This design was run with modified .lib files in place of the original ASAP7 PDK's. Gate delays, capacitances and power were changed (see the excerpt below), so these are not the results of the original ASAP7. The PDK's .lef, .gds and wire RC files are unchanged.

===== config.mk =====
export PLATFORM = asap7
export DESIGN_NAME = instruction_fetch_flat
export DESIGN_NICKNAME = d
export VERILOG_FILES = /design/src/rtl/instruction_fetch_pkg.sv /design/src/rtl/instruction_fetch_if.sv /design/src/rtl/instruction_fetch_program_rom.sv /design/src/rtl/instruction_fetch.sv /design/src/flat_wrapper.sv
export SDC_FILE = /design/constraint.sdc
export NUM_CORES = 1
export LEC_CHECK = 0
export BUFFER_PORTS_ARGS = -buffer_cell BUFx3_ASAP7_75t_R
export CAP_MARGIN = 30
export CORE_UTILIZATION = 45
export CORNER = WC
export CTS_CLUSTER_DIAMETER = 25
export DETAILED_ROUTE_END_ITERATION = 10
export PLACE_DENSITY_LB_ADDON = 0.1
export SETUP_SLACK_MARGIN = 10.0
export SLEW_MARGIN = 0
export SYNTH_ARGS = -nofsm -noshare
export SYNTH_HDL_FRONTEND = slang
export SYNTH_SLANG_ARGS = --single-unit
export WC_NLDM_LIB_FILES = /design/modified/asap7sc7p5t_AO_RVT_SS_nldm_211120.lib /design/modified/asap7sc7p5t_INVBUF_RVT_SS_nldm_220122.lib /design/modified/asap7sc7p5t_OA_RVT_SS_nldm_211120.lib /design/modified/asap7sc7p5t_SIMPLE_RVT_SS_nldm_211120.lib /design/modified/asap7sc7p5t_SEQ_RVT_SS_nldm_220123.lib

===== constraint.sdc =====
# times in ps, capacitances in fF
create_clock -name clk -period 910 [get_ports clk]
set_clock_uncertainty 15 [all_clocks]
set_input_delay 45.5 -clock clk [delete_from_list [all_inputs] [get_ports clk]]
set_output_delay 45.5 -clock clk [all_outputs]
set_load 10 [all_outputs]

===== src/rtl/instruction_fetch_pkg.sv =====
// Shared definitions for the fetch stage and its neighbours
// (controller, instruction register, accumulator immediates).
package instruction_fetch_pkg;

  localparam int PC_W    = 4;
  localparam int DEPTH   = 16;
  localparam int INSTR_W = 8;

  localparam logic [INSTR_W-1:0] NOP = 8'h00;

  typedef enum logic [1:0] {
    IDLE,
    FETCH,
    VALID,
    HALT
  } fetch_state_e;

endpackage


===== src/rtl/instruction_fetch_if.sv =====
// Bus between the fetch stage (slave) and the controller/loader side (master).
interface instruction_fetch_if;
  import instruction_fetch_pkg::*;

  logic               prog_we;
  logic [PC_W-1:0]    prog_addr;
  logic [INSTR_W-1:0] prog_data;
  logic               run;
  logic               LoadIR;
  logic               PCLoad;
  logic [PC_W-1:0]    JumpTarget;
  logic               Halt;
  logic [INSTR_W-1:0] instruction;
  logic               instr_valid;
  logic [PC_W-1:0]    pc;
  logic               halted;

  modport master (
    output prog_we, prog_addr, prog_data, run, LoadIR, PCLoad, JumpTarget, Halt,
    input  instruction, instr_valid, pc, halted
  );

  modport slave (
    input  prog_we, prog_addr, prog_data, run, LoadIR, PCLoad, JumpTarget, Halt,
    output instruction, instr_valid, pc, halted
  );

endinterface


===== src/rtl/instruction_fetch_program_rom.sv =====
// Small synchronous memory: one write port, one read port with a registered,
// enable-gated output that holds its value between reads.
module program_rom #(
  parameter int                ADDR_W    = 4,
  parameter int                DATA_W    = 8,
  parameter int                DEPTH     = 16,
  parameter logic [DATA_W-1:0] RESET_VAL = '0
) (
  input  logic              clk,
  input  logic              reset,
  input  logic              we_i,
  input  logic [ADDR_W-1:0] waddr_i,
  input  logic [DATA_W-1:0] wdata_i,
  input  logic              re_i,
  input  logic [ADDR_W-1:0] raddr_i,
  output logic [DATA_W-1:0] rdata_o
);

  logic [DATA_W-1:0] mem_q [DEPTH];
  logic [DATA_W-1:0] rdata_q;

  // Storage is deliberately left out of reset so a loaded program survives it.
  always_ff @(posedge clk) begin
    if (we_i) begin
      mem_q[waddr_i] <= wdata_i;
    end
  end

  always_ff @(posedge clk) begin
    if (reset) begin
      rdata_q <= RESET_VAL;
    end else if (re_i) begin
      rdata_q <= mem_q[raddr_i];
    end
  end

  assign rdata_o = rdata_q;

endmodule


===== src/rtl/instruction_fetch.sv =====
// Fetch stage: PC, program memory and a one-entry presented-instruction buffer
// feeding the instruction register.
module instruction_fetch
  import instruction_fetch_pkg::*;
(
  input logic               clk,
  input logic               reset,
  instruction_fetch_if.slave bus
);

  fetch_state_e       state_q;
  logic [PC_W-1:0]    pc_q;
  logic [PC_W-1:0]    pc_d;
  logic               instr_valid_q;
  logic               halted_q;
  logic               rom_we;
  logic               rom_re;
  logic [INSTR_W-1:0] rom_rdata;

  // A jump always beats the sequential increment; the add wraps modulo DEPTH.
  assign pc_d = bus.PCLoad ? bus.JumpTarget : pc_q + PC_W'(1);

  assign rom_we = bus.prog_we && (state_q == IDLE);
  // A flushed or halted fetch must not disturb the word last presented.
  assign rom_re = (state_q == FETCH) && !bus.Halt && !bus.PCLoad;

  program_rom #(
    .ADDR_W   (PC_W),
    .DATA_W   (INSTR_W),
    .DEPTH    (DEPTH),
    .RESET_VAL(NOP)
  ) u_rom (
    .clk    (clk),
    .reset  (reset),
    .we_i   (rom_we),
    .waddr_i(bus.prog_addr),
    .wdata_i(bus.prog_data),
    .re_i   (rom_re),
    .raddr_i(pc_q),
    .rdata_o(rom_rdata)
  );

  always_ff @(posedge clk) begin
    if (reset) begin
      state_q       <= IDLE;
      pc_q          <= '0;
      instr_valid_q <= 1'b0;
      halted_q      <= 1'b0;
    end else begin
      unique case (state_q)
        IDLE: begin
          instr_valid_q <= 1'b0;
          if (bus.PCLoad) begin
            pc_q <= bus.JumpTarget;
          end
          if (bus.run) begin
            state_q <= FETCH;
          end
        end
        FETCH: begin
          if (bus.Halt) begin
            state_q       <= HALT;
            instr_valid_q <= 1'b0;
            halted_q      <= 1'b1;
          end else if (bus.PCLoad) begin
            pc_q          <= pc_d;
            instr_valid_q <= 1'b0;
          end else begin
            state_q       <= VALID;
            instr_valid_q <= 1'b1;
          end
        end
        VALID: begin
          if (bus.Halt) begin
            state_q       <= HALT;
            instr_valid_q <= 1'b0;
            halted_q      <= 1'b1;
          end else if (bus.PCLoad || bus.LoadIR) begin
            state_q       <= FETCH;
            pc_q          <= pc_d;
            instr_valid_q <= 1'b0;
          end
        end
        HALT: begin
          instr_valid_q <= 1'b0;
          halted_q      <= 1'b1;
        end
        default: begin
          state_q       <= IDLE;
          instr_valid_q <= 1'b0;
        end
      endcase
    end
  end

  assign bus.instruction = rom_rdata;
  assign bus.instr_valid = instr_valid_q;
  assign bus.pc          = pc_q;
  assign bus.halted      = halted_q;

endmodule

===== src/flat_wrapper.sv =====
// flat-port wrapper written by rule: the top's interface ports become plain ports
module instruction_fetch_flat import instruction_fetch_pkg::*;
  (clk, reset, bus_prog_we, bus_prog_addr, bus_prog_data, bus_run, bus_LoadIR, bus_PCLoad, bus_JumpTarget, bus_Halt, bus_instruction, bus_instr_valid, bus_pc, bus_halted);
  instruction_fetch_if bus_i ();
  input logic clk;
  input logic reset;
  input wire logic [$bits(bus_i.prog_we)-1:0] bus_prog_we;
  input wire logic [$bits(bus_i.prog_addr)-1:0] bus_prog_addr;
  input wire logic [$bits(bus_i.prog_data)-1:0] bus_prog_data;
  input wire logic [$bits(bus_i.run)-1:0] bus_run;
  input wire logic [$bits(bus_i.LoadIR)-1:0] bus_LoadIR;
  input wire logic [$bits(bus_i.PCLoad)-1:0] bus_PCLoad;
  input wire logic [$bits(bus_i.JumpTarget)-1:0] bus_JumpTarget;
  input wire logic [$bits(bus_i.Halt)-1:0] bus_Halt;
  output wire logic [$bits(bus_i.instruction)-1:0] bus_instruction;
  output wire logic [$bits(bus_i.instr_valid)-1:0] bus_instr_valid;
  output wire logic [$bits(bus_i.pc)-1:0] bus_pc;
  output wire logic [$bits(bus_i.halted)-1:0] bus_halted;
  assign bus_i.prog_we = bus_prog_we;
  assign bus_i.prog_addr = bus_prog_addr;
  assign bus_i.prog_data = bus_prog_data;
  assign bus_i.run = bus_run;
  assign bus_i.LoadIR = bus_LoadIR;
  assign bus_i.PCLoad = bus_PCLoad;
  assign bus_i.JumpTarget = bus_JumpTarget;
  assign bus_i.Halt = bus_Halt;
  assign bus_instruction = bus_i.instruction;
  assign bus_instr_valid = bus_i.instr_valid;
  assign bus_pc = bus_i.pc;
  assign bus_halted = bus_i.halted;
  instruction_fetch u_core (.clk(clk), .reset(reset), .bus(bus_i));
endmodule

===== asap7_excerpts/config.mk =====
# Excerpt of asap7/config.mk
# A value set with ?= is a default, which the design's own settings replace.
export DONT_USE_CELLS          = *x1p*_ASAP7* *xp*_ASAP7*
export DONT_USE_CELLS          += SDF* ICG*
export MIN_ROUTING_LAYER       ?= M2
export MIN_CLK_ROUTING_LAYER   ?= M4
export MAX_ROUTING_LAYER       ?= M7

===== asap7_excerpts/tech.lef =====
# Excerpt of asap7/lef/asap7_tech_1x_201209.lef
LAYER M1
  TYPE ROUTING ;
  DIRECTION VERTICAL ;
  PITCH 0.036 ;
  WIDTH 0.018 ;
END M1
LAYER M2
  TYPE ROUTING ;
  DIRECTION HORIZONTAL ;
  WIDTH 0.018 ;
  PITCH 0.045 0.036 ;
END M2
LAYER M3
  TYPE ROUTING ;
  DIRECTION VERTICAL ;
  PITCH 0.036 ;
  WIDTH 0.018 ;
END M3
LAYER M4
  TYPE ROUTING ;
  DIRECTION HORIZONTAL ;
  PITCH 0.048 ;
  WIDTH 0.024 ;
END M4
LAYER M5
  TYPE ROUTING ;
  DIRECTION VERTICAL ;
  PITCH 0.048 ;
  WIDTH 0.024 ;
END M5
LAYER M6
  TYPE ROUTING ;
  DIRECTION HORIZONTAL ;
  PITCH 0.064 ;
  WIDTH 0.032 ;
END M6
LAYER M7
  TYPE ROUTING ;
  DIRECTION VERTICAL ;
  PITCH 0.064 ;
  WIDTH 0.032 ;
  TYPE ROUTING ;
  DIRECTION VERTICAL ;
END M7
# Excerpt of asap7/lef/asap7sc7p5t_28_R_1x_220121a.lef
SITE asap7sc7p5t
  CLASS CORE ;
  SIZE 0.054 BY 0.270 ;
END asap7sc7p5t

===== asap7_excerpts/setRC.tcl =====
# Excerpt of asap7/setRC.tcl
# Resistance in kohm and capacitance in fF, per um of wire. Final timing uses extracted values instead.
set_layer_rc -layer M2 -resistance 4.62311E-02 -capacitance 1.84542E-01
set_layer_rc -layer M3 -resistance 3.63251E-02 -capacitance 1.53955E-01
set_layer_rc -layer M4 -resistance 2.03083E-02 -capacitance 1.89434E-01
set_layer_rc -layer M5 -resistance 1.93005E-02 -capacitance 1.71593E-01
set_layer_rc -layer M6 -resistance 1.18619E-02 -capacitance 1.76146E-01
set_layer_rc -layer M7 -resistance 1.25311E-02 -capacitance 1.47030E-01
set_wire_rc -signal -resistance 3.23151E-02 -capacitance 1.73323E-01
set_wire_rc -clock -resistance 5.13971E-02 -capacitance 1.44549E-01

===== asap7_excerpts/modified/cells.lib =====
/* modified .lib (not the original values) */
/* An excerpt, not the whole library; the values are the modified ones that the flow read. It holds,
   for a selection of cell families, the type with the most instances after synthesis of run 1. It
   also covers part of the worst setup path after synthesis of run 1. Some of that path's arcs have
   their delay table, with only the index points near the path's slews and loads. Where several
   tables fit an arc's edges, the slowest sets its delay; tables that set no delay on this path are
   left out. Further tables are examples, with their first few index points only. Units and nominal
   conditions, the same in each file, are given once. Other cells, attributes and tables are
   omitted. */
/* /design/modified/asap7sc7p5t_AO_RVT_SS_nldm_211120.lib (modified) */
library (asap7sc7p5t_AO_RVT_SS_nldm_211120) {
  delay_model : table_lookup;
  capacitive_load_unit (1,ff);
  leakage_power_unit : "1pW";
  time_unit : "1ps";
  voltage_unit : "1V";
  nom_voltage : 0.63;
  lu_table_template (delay_template_7x7_x1) {
    variable_1 : input_net_transition;
    variable_2 : total_output_net_capacitance;
  }
  power_lut_template (power_template_7x7_x1) {
    variable_1 : input_transition_time;
    variable_2 : total_output_net_capacitance;
  }
  cell (AO21x1_ASAP7_75t_R) {
    area : 0.08748;
    leakage_power () {
      value : 2265.71;
    }
    pin (Y) {
      direction : output;
      function : "(A1 * A2) + (B)";
      max_capacitance : 46.08;
      timing () {
        related_pin : "A1";
        timing_sense : positive_unate;
        timing_type : combinational;
        cell_rise (delay_template_7x7_x1) {
          index_1 ("5, 10");
          index_2 ("0.72, 1.44");
          values ( \
            "26.2475, 31.8328", \
            "27.5907, 33.1793" \
          );
        }
      }
      internal_power () {
        related_pin : "B";
        when : "(!A1 * !A2)";
        rise_power (power_template_7x7_x1) {
          index_1 ("5, 10");
          index_2 ("0.72, 1.44");
          values ( \
            "0.0957782, 0.0989202", \
            "0.0930038, 0.0962674" \
          );
        }
      }
    }
    pin (A1) {
      direction : input;
      capacitance : 0.715163;
    }
    pin (A2) {
      direction : input;
      capacitance : 0.73427;
    }
    pin (B) {
      direction : input;
      capacitance : 0.735506;
    }
  }
}
/* /design/modified/asap7sc7p5t_INVBUF_RVT_SS_nldm_220122.lib (modified) */
library (asap7sc7p5t_INVBUF_RVT_SS_nldm_211120) {
  lu_table_template (delay_template_7x7_x1) {
    variable_1 : input_net_transition;
    variable_2 : total_output_net_capacitance;
  }
  cell (BUFx2_ASAP7_75t_R) {
    area : 0.0729;
    leakage_power () {
      value : 2376.23;
    }
    pin (Y) {
      direction : output;
      function : "A";
      max_capacitance : 92.16;
    }
    pin (A) {
      direction : input;
      capacitance : 0.572345;
    }
  }
  cell (BUFx6f_ASAP7_75t_R) {
    area : 0.1458;
    pin (Y) {
      direction : output;
      function : "A";
      max_capacitance : 184.32;
      timing () {
        related_pin : "A";
        timing_sense : positive_unate;
        timing_type : combinational;
        cell_rise (delay_template_7x7_x1) {
          index_1 ("20, 40, 80, 160, 320");
          index_2 ("5.76, 11.52");
          values ( \
            "49.5452, 60.6068", \
            "60.4433, 71.6642", \
            "76.1774, 87.5577", \
            "98.4353, 110.161", \
            "128.421, 141.037" \
          );
        }
        cell_fall (delay_template_7x7_x1) {
          index_1 ("40, 80, 160");
          index_2 ("2.88, 5.76, 11.52");
          values ( \
            "59.2434, 64.8997, 74.2223", \
            "76.0624, 82.1439, 92.0228", \
            "98.2494, 104.969, 115.534" \
          );
        }
      }
    }
    pin (A) {
      direction : input;
      capacitance : 1.26474;
    }
  }
  cell (INVx1_ASAP7_75t_R) {
    area : 0.04374;
    leakage_power () {
      value : 1216.31;
    }
    pin (Y) {
      direction : output;
      function : "!A";
      max_capacitance : 46.08;
      timing () {
        related_pin : "A";
        timing_sense : negative_unate;
        timing_type : combinational;
        cell_rise (delay_template_7x7_x1) {
          index_1 ("5, 10");
          index_2 ("0.72, 1.44, 2.88");
          values ( \
            "10.4328, 15.3545, 25.0726", \
            "12.2908, 17.2464, 26.9757" \
          );
        }
      }
    }
    pin (A) {
      direction : input;
      capacitance : 0.706095;
    }
  }
}
/* /design/modified/asap7sc7p5t_OA_RVT_SS_nldm_211120.lib (modified) */
library (asap7sc7p5t_OA_RVT_SS_nldm_211120) {
  lu_table_template (delay_template_7x7_x1) {
    variable_1 : input_net_transition;
    variable_2 : total_output_net_capacitance;
  }
  power_lut_template (power_template_7x7_x1) {
    variable_1 : input_transition_time;
    variable_2 : total_output_net_capacitance;
  }
  cell (OA21x2_ASAP7_75t_R) {
    area : 0.10206;
    leakage_power () {
      value : 2845.08;
    }
    pin (Y) {
      direction : output;
      function : "(A1 * B) + (A2 * B)";
      max_capacitance : 92.16;
      timing () {
        related_pin : "B";
        timing_sense : positive_unate;
        timing_type : combinational;
        when : "(A1 * !A2)";
        cell_rise (delay_template_7x7_x1) {
          index_1 ("40, 80, 160");
          index_2 ("1.44, 2.88");
          values ( \
            "35.365, 40.4606", \
            "42.6286, 47.8727", \
            "53.2052, 58.689" \
          );
        }
      }
      internal_power () {
        related_pin : "B";
        when : "(!A1 * A2)";
        rise_power (power_template_7x7_x1) {
          index_1 ("5, 10, 20");
          index_2 ("1.44, 2.88");
          values ( \
            "0.152796, 0.159508", \
            "0.150658, 0.157134", \
            "0.147047, 0.152911" \
          );
        }
      }
    }
    pin (A1) {
      direction : input;
      capacitance : 0.743857;
    }
    pin (A2) {
      direction : input;
      capacitance : 0.78724;
    }
    pin (B) {
      direction : input;
      capacitance : 0.770832;
    }
  }
}
/* /design/modified/asap7sc7p5t_SIMPLE_RVT_SS_nldm_211120.lib (modified) */
library (asap7sc7p5t_SIMPLE_RVT_SS_nldm_211120) {
  lu_table_template (delay_template_7x7_x1) {
    variable_1 : input_net_transition;
    variable_2 : total_output_net_capacitance;
  }
  cell (AND2x2_ASAP7_75t_R) {
    area : 0.08748;
    leakage_power () {
      value : 4629.84;
    }
    pin (Y) {
      direction : output;
      function : "(A * B)";
      max_capacitance : 92.16;
    }
    pin (A) {
      direction : input;
      capacitance : 0.563845;
    }
    pin (B) {
      direction : input;
      capacitance : 0.617889;
    }
  }
  cell (AND5x1_ASAP7_75t_R) {
    area : 0.11664;
    pin (Y) {
      direction : output;
      function : "(A * B * C * D * E)";
      max_capacitance : 368.64;
      timing () {
        related_pin : "B";
        timing_sense : positive_unate;
        timing_type : combinational;
        cell_rise (delay_template_7x7_x1) {
          index_1 ("40, 80");
          index_2 ("5.76, 11.52, 23.04");
          values ( \
            "91.262, 127.524, 198.49", \
            "99.7805, 136.061, 207.051" \
          );
        }
      }
    }
    pin (A) {
      direction : input;
      capacitance : 0.60609;
    }
    pin (B) {
      direction : input;
      capacitance : 0.545688;
    }
    pin (C) {
      direction : input;
      capacitance : 0.54402;
    }
    pin (D) {
      direction : input;
      capacitance : 0.543657;
    }
    pin (E) {
      direction : input;
      capacitance : 0.591562;
    }
  }
  cell (MAJx2_ASAP7_75t_R) {
    area : 0.13122;
    leakage_power () {
      value : 4654.82;
    }
    pin (Y) {
      direction : output;
      function : "(A * B) + (A * C) + (B * C)";
      max_capacitance : 92.16;
      timing () {
        related_pin : "A";
        timing_sense : positive_unate;
        timing_type : combinational;
        cell_rise (delay_template_7x7_x1) {
          index_1 ("5, 10, 20");
          index_2 ("1.44, 2.88");
          values ( \
            "43.4427, 51.5113", \
            "45.5325, 53.5786", \
            "49.9125, 57.941" \
          );
        }
      }
    }
    pin (A) {
      direction : input;
      capacitance : 0.722644;
    }
    pin (B) {
      direction : input;
      capacitance : 1.3601;
    }
    pin (C) {
      direction : input;
      capacitance : 1.14741;
    }
  }
  cell (NAND2x1_ASAP7_75t_R) {
    area : 0.08748;
    leakage_power () {
      value : 2141.79;
    }
    pin (Y) {
      direction : output;
      function : "(!A) + (!B)";
      max_capacitance : 46.08;
      timing () {
        related_pin : "B";
        timing_sense : negative_unate;
        timing_type : combinational;
        cell_rise (delay_template_7x7_x1) {
          index_1 ("20, 40, 80");
          index_2 ("0.72, 1.44");
          values ( \
            "26.4975, 33.7027", \
            "34.8893, 44.3754", \
            "46.4674, 59.3614" \
          );
        }
      }
    }
    pin (A) {
      direction : input;
      capacitance : 0.971144;
    }
    pin (B) {
      direction : input;
      capacitance : 0.970666;
    }
  }
  cell (NAND2x2_ASAP7_75t_R) {
    area : 0.1458;
    pin (Y) {
      direction : output;
      function : "(!A) + (!B)";
      max_capacitance : 92.16;
      timing () {
        related_pin : "B";
        timing_sense : negative_unate;
        timing_type : combinational;
        cell_fall (delay_template_7x7_x1) {
          index_1 ("40, 80");
          index_2 ("2.88, 5.76, 11.52");
          values ( \
            "34.521, 46.4227, 65.8808", \
            "44.9948, 61.2767, 85.8267" \
          );
        }
      }
    }
    pin (A) {
      direction : input;
      capacitance : 1.88078;
    }
    pin (B) {
      direction : input;
      capacitance : 2.0065;
    }
  }
  cell (NOR2x1_ASAP7_75t_R) {
    area : 0.08748;
    leakage_power () {
      value : 2285.78;
    }
    pin (Y) {
      direction : output;
      function : "(!A * !B)";
      max_capacitance : 46.08;
      timing () {
        related_pin : "A";
        timing_sense : negative_unate;
        timing_type : combinational;
        cell_rise (delay_template_7x7_x1) {
          index_1 ("5, 10");
          index_2 ("0.72, 1.44");
          values ( \
            "19.1042, 25.4749", \
            "21.3402, 27.7581" \
          );
        }
      }
    }
    pin (A) {
      direction : input;
      capacitance : 1.02482;
    }
    pin (B) {
      direction : input;
      capacitance : 1.04166;
    }
  }
  cell (OR3x1_ASAP7_75t_R) {
    area : 0.08748;
    leakage_power () {
      value : 1249.81;
    }
    pin (Y) {
      direction : output;
      function : "(A) + (B) + (C)";
      max_capacitance : 46.08;
      timing () {
        related_pin : "A";
        timing_sense : positive_unate;
        timing_type : combinational;
        cell_rise (delay_template_7x7_x1) {
          index_1 ("5, 10, 20");
          index_2 ("0.72, 1.44, 2.88");
          values ( \
            "20.0208, 25.0928, 34.8118", \
            "21.8358, 26.9328, 36.6975", \
            "25.4555, 30.5254, 40.1792" \
          );
        }
      }
    }
    pin (A) {
      direction : input;
      capacitance : 0.680982;
    }
    pin (B) {
      direction : input;
      capacitance : 0.63352;
    }
    pin (C) {
      direction : input;
      capacitance : 0.634166;
    }
  }
  cell (XOR2x2_ASAP7_75t_R) {
    area : 0.16038;
    leakage_power () {
      value : 5496.86;
    }
    pin (Y) {
      direction : output;
      function : "(A * !B) + (!A * B)";
      max_capacitance : 92.16;
      timing () {
        related_pin : "A";
        timing_sense : positive_unate;
        timing_type : combinational;
        when : "!B";
        cell_rise (delay_template_7x7_x1) {
          index_1 ("5, 10, 20");
          index_2 ("1.44, 2.88");
          values ( \
            "30.4528, 36.0815", \
            "31.7956, 37.4123", \
            "34.1087, 39.7252" \
          );
        }
      }
    }
    pin (A) {
      direction : input;
      capacitance : 0.804892;
    }
    pin (B) {
      direction : input;
      capacitance : 0.856098;
    }
  }
}
/* /design/modified/asap7sc7p5t_SEQ_RVT_SS_nldm_220123.lib (modified) */
library (asap7sc7p5t_SEQ_RVT_SS_nldm_220123) {
  lu_table_template (delay_template_7x7) {
    variable_1 : input_net_transition;
    variable_2 : total_output_net_capacitance;
  }
  power_lut_template (passive_power_template_7x1) {
    variable_1 : input_transition_time;
  }
  cell (DFFHQNx1_ASAP7_75t_R) {
    area : 0.2916;
    leakage_power () {
      value : 6422.41;
    }
    pin (QN) {
      direction : output;
      function : "IQN";
      max_capacitance : 46.08;
      timing () {
        related_pin : "CLK";
        timing_sense : non_unate;
        timing_type : rising_edge;
        cell_rise (delay_template_7x7) {
          index_1 ("5, 10");
          index_2 ("2.88, 5.76");
          values ( \
            "124.666, 154.221", \
            "127.196, 156.747" \
          );
        }
      }
    }
    pin (CLK) {
      direction : input;
      capacitance : 0.531499;
      internal_power () {
        when : "(!D * !QN)";
        fall_power (passive_power_template_7x1) {
          index_1 ("5, 10, 20");
          values ( \
            "0.681466, 0.67829, 0.672104" \
          );
        }
      }
    }
    pin (D) {
      direction : input;
      capacitance : 0.624424;
    }
    ff (IQN,IQNN) {
      clocked_on : "CLK";
      next_state : "!D";
    }
  }
}

Results with the modified .lib:
Cells and area after synthesis of run 1, for the excerpt's cell types --
Instances and area:
- DFFHQNx1 | number 144, area 41.990 sq um
- AO21x1 | number 114, area 9.973 sq um
- OA21x2 | number 80, area 8.165 sq um
- NAND2x1 | number 79, area 6.911 sq um
- NOR2x1 | number 74, area 6.474 sq um
- AND2x2 | number 45, area 3.937 sq um
- INVx1 | number 44, area 1.925 sq um
- BUFx2 | number 37, area 2.697 sq um
- BUFx6f | number 17, area 2.479 sq um
- OR3x1 | number 13, area 1.137 sq um
- NAND2x2 | number 4, area 0.583 sq um
- AND5x1 | number 4, area 0.467 sq um
- XOR2x2 | number 1, area 0.160 sq um
- MAJx2 | number 1, area 0.131 sq um
- types not in the excerpt (23) | number 119, area 14.390 sq um
- all cells | number 776, area 101.418 sq um

Cell delays on the worst setup path before layout of run 1 --
OpenSTA, ideal clock, no wires.
Launch: path kind reg-to-reg, clock arrival at the launching flip-flop 0.0 ps
Arcs:
- DFFHQNx1 | arc CLK -> QN, transitions rise -> rise, slew at the input 0.0 ps, load 3.06 fF, cell delay 124.0 ps
- BUFx6f | arc A -> Y, transitions rise -> rise, slew at the input 85.8 ps, load 7.29 fF, cell delay 80.8 ps
- AND5x1 | arc B -> Y, transitions rise -> rise, slew at the input 42.9 ps, load 1.91 fF, cell delay 67.6 ps
- BUFx6f | arc A -> Y, transitions rise -> rise, slew at the input 40.2 ps, load 10.15 fF, cell delay 69.1 ps
- NAND2x2 | arc B -> Y, transitions rise -> fall, slew at the input 50.7 ps, load 4.18 fF, cell delay 43.2 ps
- BUFx6f | arc A -> Y, transitions fall -> fall, slew at the input 49.9 ps, load 8.23 fF, cell delay 73.2 ps
- NAND2x1 | arc B -> Y, transitions fall -> rise, slew at the input 36.7 ps, load 0.77 fF, cell delay 34.1 ps
- OA21x2 | arc B -> Y, transitions rise -> rise, slew at the input 49.6 ps, load 0.62 fF, cell delay 34.2 ps
End of the path: arrival 526.3 ps, data required time 855.0 ps, path slack 328.7 ps

Results with the modified .lib:
==> impl_metrics.csv, run 1 <==
group,metric,value,unit
cells_and_area,layout_commonest_cell,"DFFHQNx1",
floorplan,io_pins,37,
worst_setup_path,critPathKind,"register to output pin",
pwr,leakage,2180,nW
global_route,first_global_vias,6567,
placed_design,port_buffers,36,
placed_design,post-dp-hpwl,1410,um
routing,wl_m4,165,um
cts,cts.sinks,144,
cts,clockBufferDepth,2,
cts,cts_made_buffers,17,
timing,tightest_slew,298,ps
floorplan,rows,55,
flow_run,maxCapViolCount,0,
cts,clk_latency,237,ps
worst_setup_path,arrival,785,ps
cts,htreeDepth,4,
worst_setup_path,end_kind,"output pin",
cts,clkTransAtPathRegs,47,ps
pwr,total_power,685,uW
cells_and_area,drive_gt1_frac,0.401,
global_route,overflow,0,
worst_setup_path,crit-reg2reg-launch,"u_core.state_q[0]",
cells_and_area,final_cell_mix,"DFFHQNx1, AO21x1, BUFx2",
floorplan,die_h,17.0,um
timing,maxSlewViolCount,0,
routing,drc,0,
timing,clock.fmax,1.18,GHz
routing,dr.pass1.iters,4,
routing,wl_per_cell,2.25,um
pwr,power_density,6090,mW/mm^2
cts,cts_resized,0,
timing,hold_viol_final,0,
worst_setup_path,worstPathMaxFanout,27,
timing,final.min_clock_period,846,ps
min_path,worstHoldStart,"bus_prog_addr[0]",
cts,clock-root-buffer,"BUFx4",
routing,wl_m3,1100,um
logic_synthesis,avgSynthCellArea,0.131,um^2
cells_and_area,area_growth,10.9,%
routing,viasPerCell,7.19,
logic_synthesis,yosys_register_bits,144,
floorplan,die_w,17.0,um
logic_synthesis,netlist_instances,776,
routing,wl,2210,um
min_path,min_path_type,"input port to register",
timing,finalCritPeriodShare,0.929,
floorplan,die_area,289,um^2
global_route,grt_pass1_wl,3420,um
cts,cts_tree,"built",
timing,grt_setup_unrepaired,"false",
routing,initialDrtViolationCount,198,
routing,ant_nets,0,
cells_and_area,final_nets,885,
worst_setup_path,cp-start-kind,"register",
global_route,grt_max_degree,59,
outcome,status,"finished, final reports clean",
worst_setup_path,cp.required,850,ps
cts,cts_setup_buffers,0,
logic_synthesis,yosysSeqAreaShare,0.414,
cts,cts_hold_buffers,91,
timing,setup_tns,0,ps
worst_setup_path,crit_start,"u_core.bus.pc[1]",
timing,setup_viol,0,
pwr,vdd_drop_max,1.59,mV
cells_and_area,antenna_cells,0,
logic_synthesis,synth_nets,799,
placed_design,gp_congestion,0.539,
logic_synthesis,yosys_warnings,1,
logic_synthesis,synth_area,101,um^2
timing,max-slew-margin-rel,0.0685,
routing,vias,7080,
global_route,track_usage,0.0950,
logic_synthesis,yosys.cell_types.count,37,
floorplan,core_area,222,um^2
routing,wl_m2,925,um
floorplan,initial_core_util,0.457,
## report_power, final
| part | total, mW | switching [mW] | internal, mW | leakage [nW] |
|---|---|---|---|---|
| registers | 0.352 | 0.0314 | 0.320 | 937 |
| clock network | 0.173 | 0.0695 | 0.103 | 120 |
| logic | 0.160 | 0.0658 | 0.0932 | 1120 |
## logic make-up (layout without fill, tap and decap cells)
kind of cell | Yosys count | in the layout | share of synthesized area
AO/OA/AOI/OAI | 258 | 258 | 0.259
XOR/XNOR | 1 | 1 | 0.00158
adder cells (fa/ha/maj) | 1 | 1 | 0.00129
buffers and inverters | 117 | 216 | 0.0952
flip-flops | 144 | 144 | 0.414
AND/OR/NAND/NOR | 255 | 255 | 0.229
## flip-flops by register name, summed over array words and instances (netlist names)
signal / flops
u_core.state_q: 2
u_core.bus.halted: 1
u_core.bus.instr_valid: 1
u_core.u_rom.rdata_o: 8
u_core.u_rom.mem_q: 128
u_core.bus.pc: 4
## synthesized netlist by cell type
cell type,number,area [um^2]
DFFHQNx1,144,42.0
AO21x1,114,9.97
OA21x2,80,8.16
NAND2x1,79,6.91
NOR2x1,74,6.47
AND2x2,45,3.94
INVx1,44,1.92
BUFx2,37,2.70
OA211x2,20,2.33
BUFx6f,17,2.48
OAI21x1,16,1.87
OR3x1,13,1.14
BUFx3,11,0.962
OR2x2,9,0.787
AO221x1,8,1.17
AND3x1,7,0.612
OR4x1,6,0.612
AOI21x1,5,0.583
BUFx12f,5,1.31
AND5x1,4,0.467
AO222x2,4,0.700
AO22x1,4,0.525
NAND2x2,4,0.583
OA33x2,4,0.583
AND4x1,3,0.306
OR5x1,3,0.350
OR5x2,3,0.394
AND4x2,2,0.233
AO32x1,2,0.233
OR4x2,2,0.233
AND2x4,1,0.146
AOI211x1,1,0.175
BUFx4f,1,0.117
INVx2,1,0.0583
INVx5,1,0.102
MAJx2,1,0.131
XOR2x2,1,0.160
## cell type report
type,instances,area (um^2)
flip-flops and latches,144,42.0
repair buffers,138,10.7
fillers,1182,110
clock buffers,19,3.56
clock inverters,13,1.08
inverters,46,2.11
multi-input cells,515,49.8
well taps,110,3.21
## worst paths after layout
| check | cells after the start | slack, ps | end |
|---|---|---|---|
| max | 2 | 64 | bus_pc[1] |
| min | 5 | 8 | u_core.u_rom.mem_q[3][1] |
| max reg2reg | 7 | 84 | u_core.u_rom.mem_q[0][1] |
| min reg2reg | 2 | 119 | u_core.u_rom.mem_q[12][4] |
## stage by stage
| step | util | cells | hold slack [ps] | area (um^2) | setup WS [ps] |
|---|---|---|---|---|---|
| 3_5_place_dp | 0.455 | 861 | 94.8 | 101 | 209 |
| 6_report | 0.506 | 985 | 7.92 | 112 | 64.3 |
| 3_3_place_gp | 0.455 | 861 | 95.2 | 101 | 222 |
| 2_1_floorplan | - | 776 | 38.8 | 101 | 329 |
| 4_1_cts | 0.506 | 984 | 0.570 | 112 | 53.7 |
| 5_1_grt | 0.506 | 985 | 0.551 | 112 | 38.0 |
## worst max-delay path, stage by stage (launching register included)
cell and delay (ps):
DFFHQNx3 264, INVx2 140, BUFx3 139
## routing by layer
layer	vias to the layer above	track usage	share of wire
M1	2798	-	-
M3	346	0.198	0.49
M6	0	0	0
M5	0	0.0184	0.012
M2	3906	0.222	0.42
M4	30	0.0213	0.075
M7	-	0	0
No activity file was read; power rests on OpenSTA's default activity.
==> inputs of run 2 (changes only) <==
- ABC_CLOCK_PERIOD_IN_PS: default -> 910
- SYNTH_HIERARCHICAL: default -> 1
- SYNTH_MINIMUM_KEEP_SIZE: default -> 0
Results with the modified .lib:
==> impl_metrics.csv, run 2 <==
group,metric,value,unit
worst_setup_path,ff2ff_setup_slack,140,ps
timing,final.min_clock_period,773,ps
timing,hold_viol_final,0,
worst_setup_path,ff2ff_path_depth,7,
global_route,first_global_vias,6541,
logic_synthesis,synth_nets,806,
timing,setup_ws,137,ps
logic_synthesis,netlist_instances,783,
outcome,status,"finished, final reports clean",
logic_synthesis,synth_area,102,um^2
logic_synthesis,yosysMostFrequentCell,"NAND2x1",
cells_and_area,final_nets,895,
cts,cts_setup_buffers,0,
cts,htreeDepth,4,
timing,setup_tns,0,ps
logic_synthesis,yosysTopAreaCellShare,0.411,
routing,viasPerCell,7.13,
pwr,leakage,2130,nW
cells_and_area,top_register,"u_core/u_rom/mem_q",
cts,cts_made_buffers,17,
timing,setup_viol,0,
cts,cts_tree,"built",
routing,dr.pass1.iters,4,
floorplan,die_h,17.1,um
timing,finalCritPeriodShare,0.849,
cells_and_area,drive_gt1_frac,0.377,
cells_and_area,largest_register_ffs,128,
placed_design,port_buffers,36,
worst_setup_path,crit-reg2reg-launch,"u_core/state_q[0]",
routing,ant_nets,0,
logic_synthesis,synth_common_cells,"NAND2x1, DFFHQNx1, INVx1",
timing,clock.fmax,1.29,GHz
routing,drc,0,
cts,cts_hold_buffers,84,
worst_setup_path,end_kind,"output pin",
global_route,track_usage,0.0941,
logic_synthesis,synthFlopType,"DFFHQNx1",
global_route,grtUsagem2,0.217,
logic_synthesis,yosys.cell_types.count,41,
timing,tightest_slew,278,ps
cts,clkTransAtPathRegs,46,ps
logic_synthesis,ys_async_sr_fraction,0,
logic_synthesis,avgSynthCellArea,0.131,um^2
cts,cts_resized,0,
placed_design,post-dp-hpwl,1410,um
floorplan,core_area,223,um^2
cts,clk_latency,236,ps
logic_synthesis,yosysSeqAreaShare,0.411,
placed_design,place_ws,213,ps
routing,wl,2210,um
global_route,top_usage_layer,"M2",
worst_setup_path,cp-start-kind,"register",
logic_synthesis,yosys_warnings,34,
worst_setup_path,crit_start,"u_core/bus.pc[1]",
cells_and_area,fill_cells,1194,
worst_setup_path,arrival,712,ps
worst_setup_path,r2r-end,"u_core/u_rom/mem_q[6][0]",
cts,clockBufferDepth,2,
worst_setup_path,worstPathMaxFanout,73,
cts,cts.sinks,144,
floorplan,die_area,291,um^2
min_path,min_path_type,"input port to register",
flow_run,maxCapViolCount,0,
global_route,use_m3,0.198,
timing,max-slew-margin-rel,0.132,
logic_synthesis,yosys_register_bits,144,
routing,wl_per_cell,2.22,um
placed_design,gp_congestion,0.566,
logic_synthesis,yosysTopAreaCell,"DFFHQNx1",
global_route,overflow,0,
global_route,gr-usage-m4,0.0217,
floorplan,rows,55,
global_route,grt_pass1_wl,3410,um
global_route,grt_max_degree,74,
cells_and_area,area_growth,10.1,%
floorplan,io_pins,37,
routing,vias,7095,
routing,initialDrtViolationCount,150,
timing,maxSlewViolCount,0,
logic_synthesis,synth_area_leaders,"DFFHQNx1, NAND2x1, OA21x2",
cells_and_area,layout_commonest_cell,"NAND2x1",
floorplan,die_w,17.1,um
timing,grt_setup_unrepaired,"false",
cells_and_area,final_cell_mix,"NAND2x1, DFFHQNx1, BUFx2",
pwr,vdd_drop_max,1.88,mV
cells_and_area,antenna_cells,0,
worst_setup_path,cp.required,850,ps
worst_setup_path,setup.worst_path.end,"bus_pc[1]",
cts,clock-root-buffer,"BUFx4",
floorplan,initial_core_util,0.458,
worst_setup_path,critPathKind,"register to output pin",
pwr,power_density,5860,mW/mm^2
-- run 2: cell types whose count changed in the layout (fill, tap and decap cells not counted), sizes merged, moves of 10 or more --
cell,previous run,this run
OAI21,16,1
NAND2,83,152
INV,59,84
AO21,114,70
OA21,80,70
NOR2,74,55
AND2,46,7
AND3,7,21
OR4,8,19
OA211,20,57
-- run 2: cell families after synthesis --
| family | share of synthesized area |
|---|---|
| simple gates | 0.248 |
| compound gates | 0.227 |
| flops | 0.411 |
| buf+inv | 0.110 |
| xor+xnor | 0.00314 |
| fa+ha+maj | 0.00128 |
-- run 2: final cells by class --
class                           instances  area, um^2  share of cell area
Inverter                               78        3.60              0.0320
Sequential cell                       144        42.0               0.373
Clock buffer                           26        4.11              0.0365
Tap cell                              110        3.21              0.0285
Clock inverter                          6       0.394             0.00350
Multi-Input combinational cell        499        48.9               0.435
Timing Repair Buffer                  132        10.3              0.0917
-- run 2: power breakdown --
| part | internal [mW] | switching, mW | leakage [nW] |
|---|---|---|---|
| logic | 0.0793 | 0.0641 | 1100 |
| registers | 0.314 | 0.0289 | 924 |
| clock network | 0.109 | 0.0618 | 110 |
-- run 2: critical path, stage by stage (launching register included) --
cell and delay, ps:
DFFHQNx1 171, INVx3 38, BUFx10 124, BUFx3 139
-- run 2: per-layer routing --
metal | vias up | part of all wire | routed length (um)
M1 | 2805 | - | -
M2 | 3943 | 0.41 | 909
M3 | 316 | 0.51 | 1120
M4 | 31 | 0.066 | 145
M5 | 0 | 0.015 | 34
M6 | 0 | 0 | 0
M7 | - | 0 | 0
-- run 2: per-stage QoR --
step           utilization  std cells  hold WS (ps)  power, mW  instance area [um^2]
6_report             0.505        995          18.8      0.660                   113
5_1_grt              0.505        995          6.10      0.675                   113
2_1_floorplan            -        783          40.6      0.474                   102
3_3_place_gp         0.457        877          97.7      0.486                   102
3_5_place_dp         0.457        877           101      0.487                   102
4_1_cts              0.504        993         0.498      0.661                   112
-- run 2: how the worst min path moves through the flow --
stage / to / startpoint / depth (start not counted)
after global routing: u_core/bus.pc[0] / bus_JumpTarget[0] / 6
final: u_core/bus.pc[0] / bus_JumpTarget[0] / 6
after CTS: u_core/u_rom/mem_q[0][2] / bus_prog_data[2] / 4
after detailed placement: u_core/bus.pc[2] / bus_JumpTarget[2] / 3
after global placement: u_core/bus.pc[2] / bus_JumpTarget[2] / 3
after floorplan: u_core/u_rom/mem_q[11][7] / bus_prog_data[7] / 1
==> inputs of run 3 (changes only) <==
- ABC_CLOCK_PERIOD_IN_PS: 910 -> 720
- clock period: 910 -> 720 ps (I/O delays scaled with it)
Results with the modified .lib:
==> impl_metrics.csv, run 3 (same netlist as run 2, synthesis figures left out) <==
group,metric,value,unit
outcome,status,"finished, final reports clean",
timing,hold_viol_final,0,
flow_run,maxCapViolCount,0,
placed_design,dpl.cell_count,878,
cells_and_area,largest_register_ffs,128,
cts,htreeDepth,4,
min_path,min_path_type,"input port to register",
routing,ant_nets,0,
worst_setup_path,worstPathMaxFanout,14,
worst_setup_path,ff2ff_setup_slack,42,ps
worst_setup_path,crit-reg2reg-launch,"u_core/state_q[1]",
min_path,worstHoldStart,"bus_prog_we",
placed_design,place_ws,85.5,ps
global_route,first_global_vias,6367,
cts,clock-root-buffer,"BUFx4",
global_route,track_usage,0.0918,
timing,setup_tns,0,ps
routing,dr.pass1.iters,3,
floorplan,die_w,17.1,um
worst_setup_path,cp.required,906,ps
routing,vias,7067,
cells_and_area,final_cell_mix,"NAND2x1, DFFHQNx1, BUFx2",
cells_and_area,final_nets,897,
timing,maxSlewViolCount,0,
cells_and_area,drive_gt1_frac,0.380,
timing,grt_setup_unrepaired,"false",
cts,clockBufferDepth,2,
worst_setup_path,r2r-end,"u_core/u_rom/mem_q[1][3]",
floorplan,core_area,223,um^2
floorplan,initial_core_util,0.458,
min_path,hold-path-cell-count,5,
global_route,grt_pass1_wl,3320,um
routing,viasPerCell,7.09,
floorplan,io_pins,37,
cells_and_area,area_growth,10.6,%
timing,clock.fmax,1.47,GHz
placed_design,port_buffers,36,
placed_design,post-dp-hpwl,1390,um
worst_setup_path,arrival,864,ps
cts,clk_latency,238,ps
routing,wl_per_cell,2.16,um
cts,cts.sinks,144,
cells_and_area,antenna_cells,0,
timing,final.min_clock_period,678,ps
pwr,vdd_drop_max,2.46,mV
cts,cts_tree,"built",
worst_setup_path,end_kind,"register",
worst_setup_path,cp-start-kind,"register",
routing,initialDrtViolationCount,170,
routing,drc,0,
cells_and_area,top_register,"u_core/u_rom/mem_q",
timing,setup_ws,41.8,ps
timing,setup_viol,0,
cells_and_area,area.sequential,42.0,um^2
floorplan,die_h,17.1,um
cts,cts_made_buffers,17,
worst_setup_path,ff2ff_path_depth,6,
timing,finalCritPeriodShare,0.942,
cells_and_area,fill_cells,1145,
floorplan,die_area,291,um^2
placed_design,gp_congestion,0.556,
routing,wl,2160,um
cells_and_area,stdcell_count,997,
cells_and_area,layout_commonest_cell,"NAND2x1",
cells_and_area,fin_area,113,um^2
pwr,power_density,7400,mW/mm^2
global_route,overflow,0,
floorplan,rows,55,
worst_setup_path,critPathKind,"register to register",
timing,max-slew-margin-rel,0.101,
global_route,grt_max_degree,36,
timing,tightest_slew,288,ps
pwr,leakage,2160,nW
placed_design,placedInstanceArea,102,um^2
min_path,whs_endpoint,"u_core/u_rom/mem_q[7][0]",
cells_and_area,multi_input_area,48.9,um^2
cts,clkTransAtPathRegs,48,ps
cts,cts_resized,0,
run 3: critical path: stages (launching register included):
cell and delay (ps):
DFFHQNx1 135, AND3x1 89, AND3x1 129, NAND2x2 95, BUFx3 102, NAND2x1 38
OA21x2 36
run 3: how the worst max path moves through the flow:
stage	slack, ps	cells after the start	start	to
3_5_place_dp	86	5	u_core/state_q[1]	u_core/u_rom/mem_q[1][2]
3_3_place_gp	97	5	u_core/state_q[1]	u_core/u_rom/mem_q[1][7]
6_report	42	6	u_core/state_q[1]	u_core/u_rom/mem_q[1][3]
4_1_cts	29	6	u_core/state_q[1]	u_core/u_rom/mem_q[1][7]
2_1_floorplan	33	7	u_core/bus.pc[1]	u_core/u_rom/rdata_o[0]
5_1_grt	24	8	u_core/state_q[0]	u_core/u_rom/rdata_o[7]
run 3: metal layers:
| layer | up-vias | wire length (um) | GRT usage |
|---|---|---|---|
| M4 | 39 | 124 | 0.0211 |
| M5 | 0 | 36 | 0.0192 |
| M3 | 302 | 1080 | 0.186 |
| M2 | 3917 | 915 | 0.220 |
| M1 | 2809 | - | - |
| M7 | - | 0 | 0 |
| M6 | 0 | 0 | 0 |
run 3: area by class of cell:
| cell class | instances | area share |
|---|---|---|
| sequential | 144 | 0.371 |
| clock inverter | 9 | 0.00606 |
| timing repair buffer | 134 | 0.0940 |
| tap | 110 | 0.0284 |
| inverter | 78 | 0.0320 |
| multi-input combinational | 499 | 0.433 |
| clock buffer | 23 | 0.0352 |
run 3: metrics by stage:
| stage | total power, mW | hold WS, ps | util |
|---|---|---|---|
| 6_report | 0.837 | 11.1 | 0.507 |
| 5_1_grt | 0.856 | 5.64 | 0.507 |
| 4_1_cts | 0.838 | 5.66 | 0.504 |
| 3_5_place_dp | 0.615 | 87.4 | 0.457 |
| 3_3_place_gp | 0.614 | 86.9 | 0.457 |
| 2_1_floorplan | 0.598 | 31.1 | - |
run 3: power by group:
| group | internal [mW] | switching [mW] | total (mW) |
|---|---|---|---|
| clock network | 0.138 | 0.0835 | 0.222 |
| registers | 0.397 | 0.0363 | 0.434 |
| logic | 0.0992 | 0.0806 | 0.181 |
| total | 0.634 | 0.200 | 0.837 |
run 3: timing repair:
action | 4_1_cts | 5_1_grt
setup buffers | 0 | 7
endpoints found under the hold margin | 144 | 0
hold buffers | 80 | 0
endpoints found under the setup margin | 0 | 1
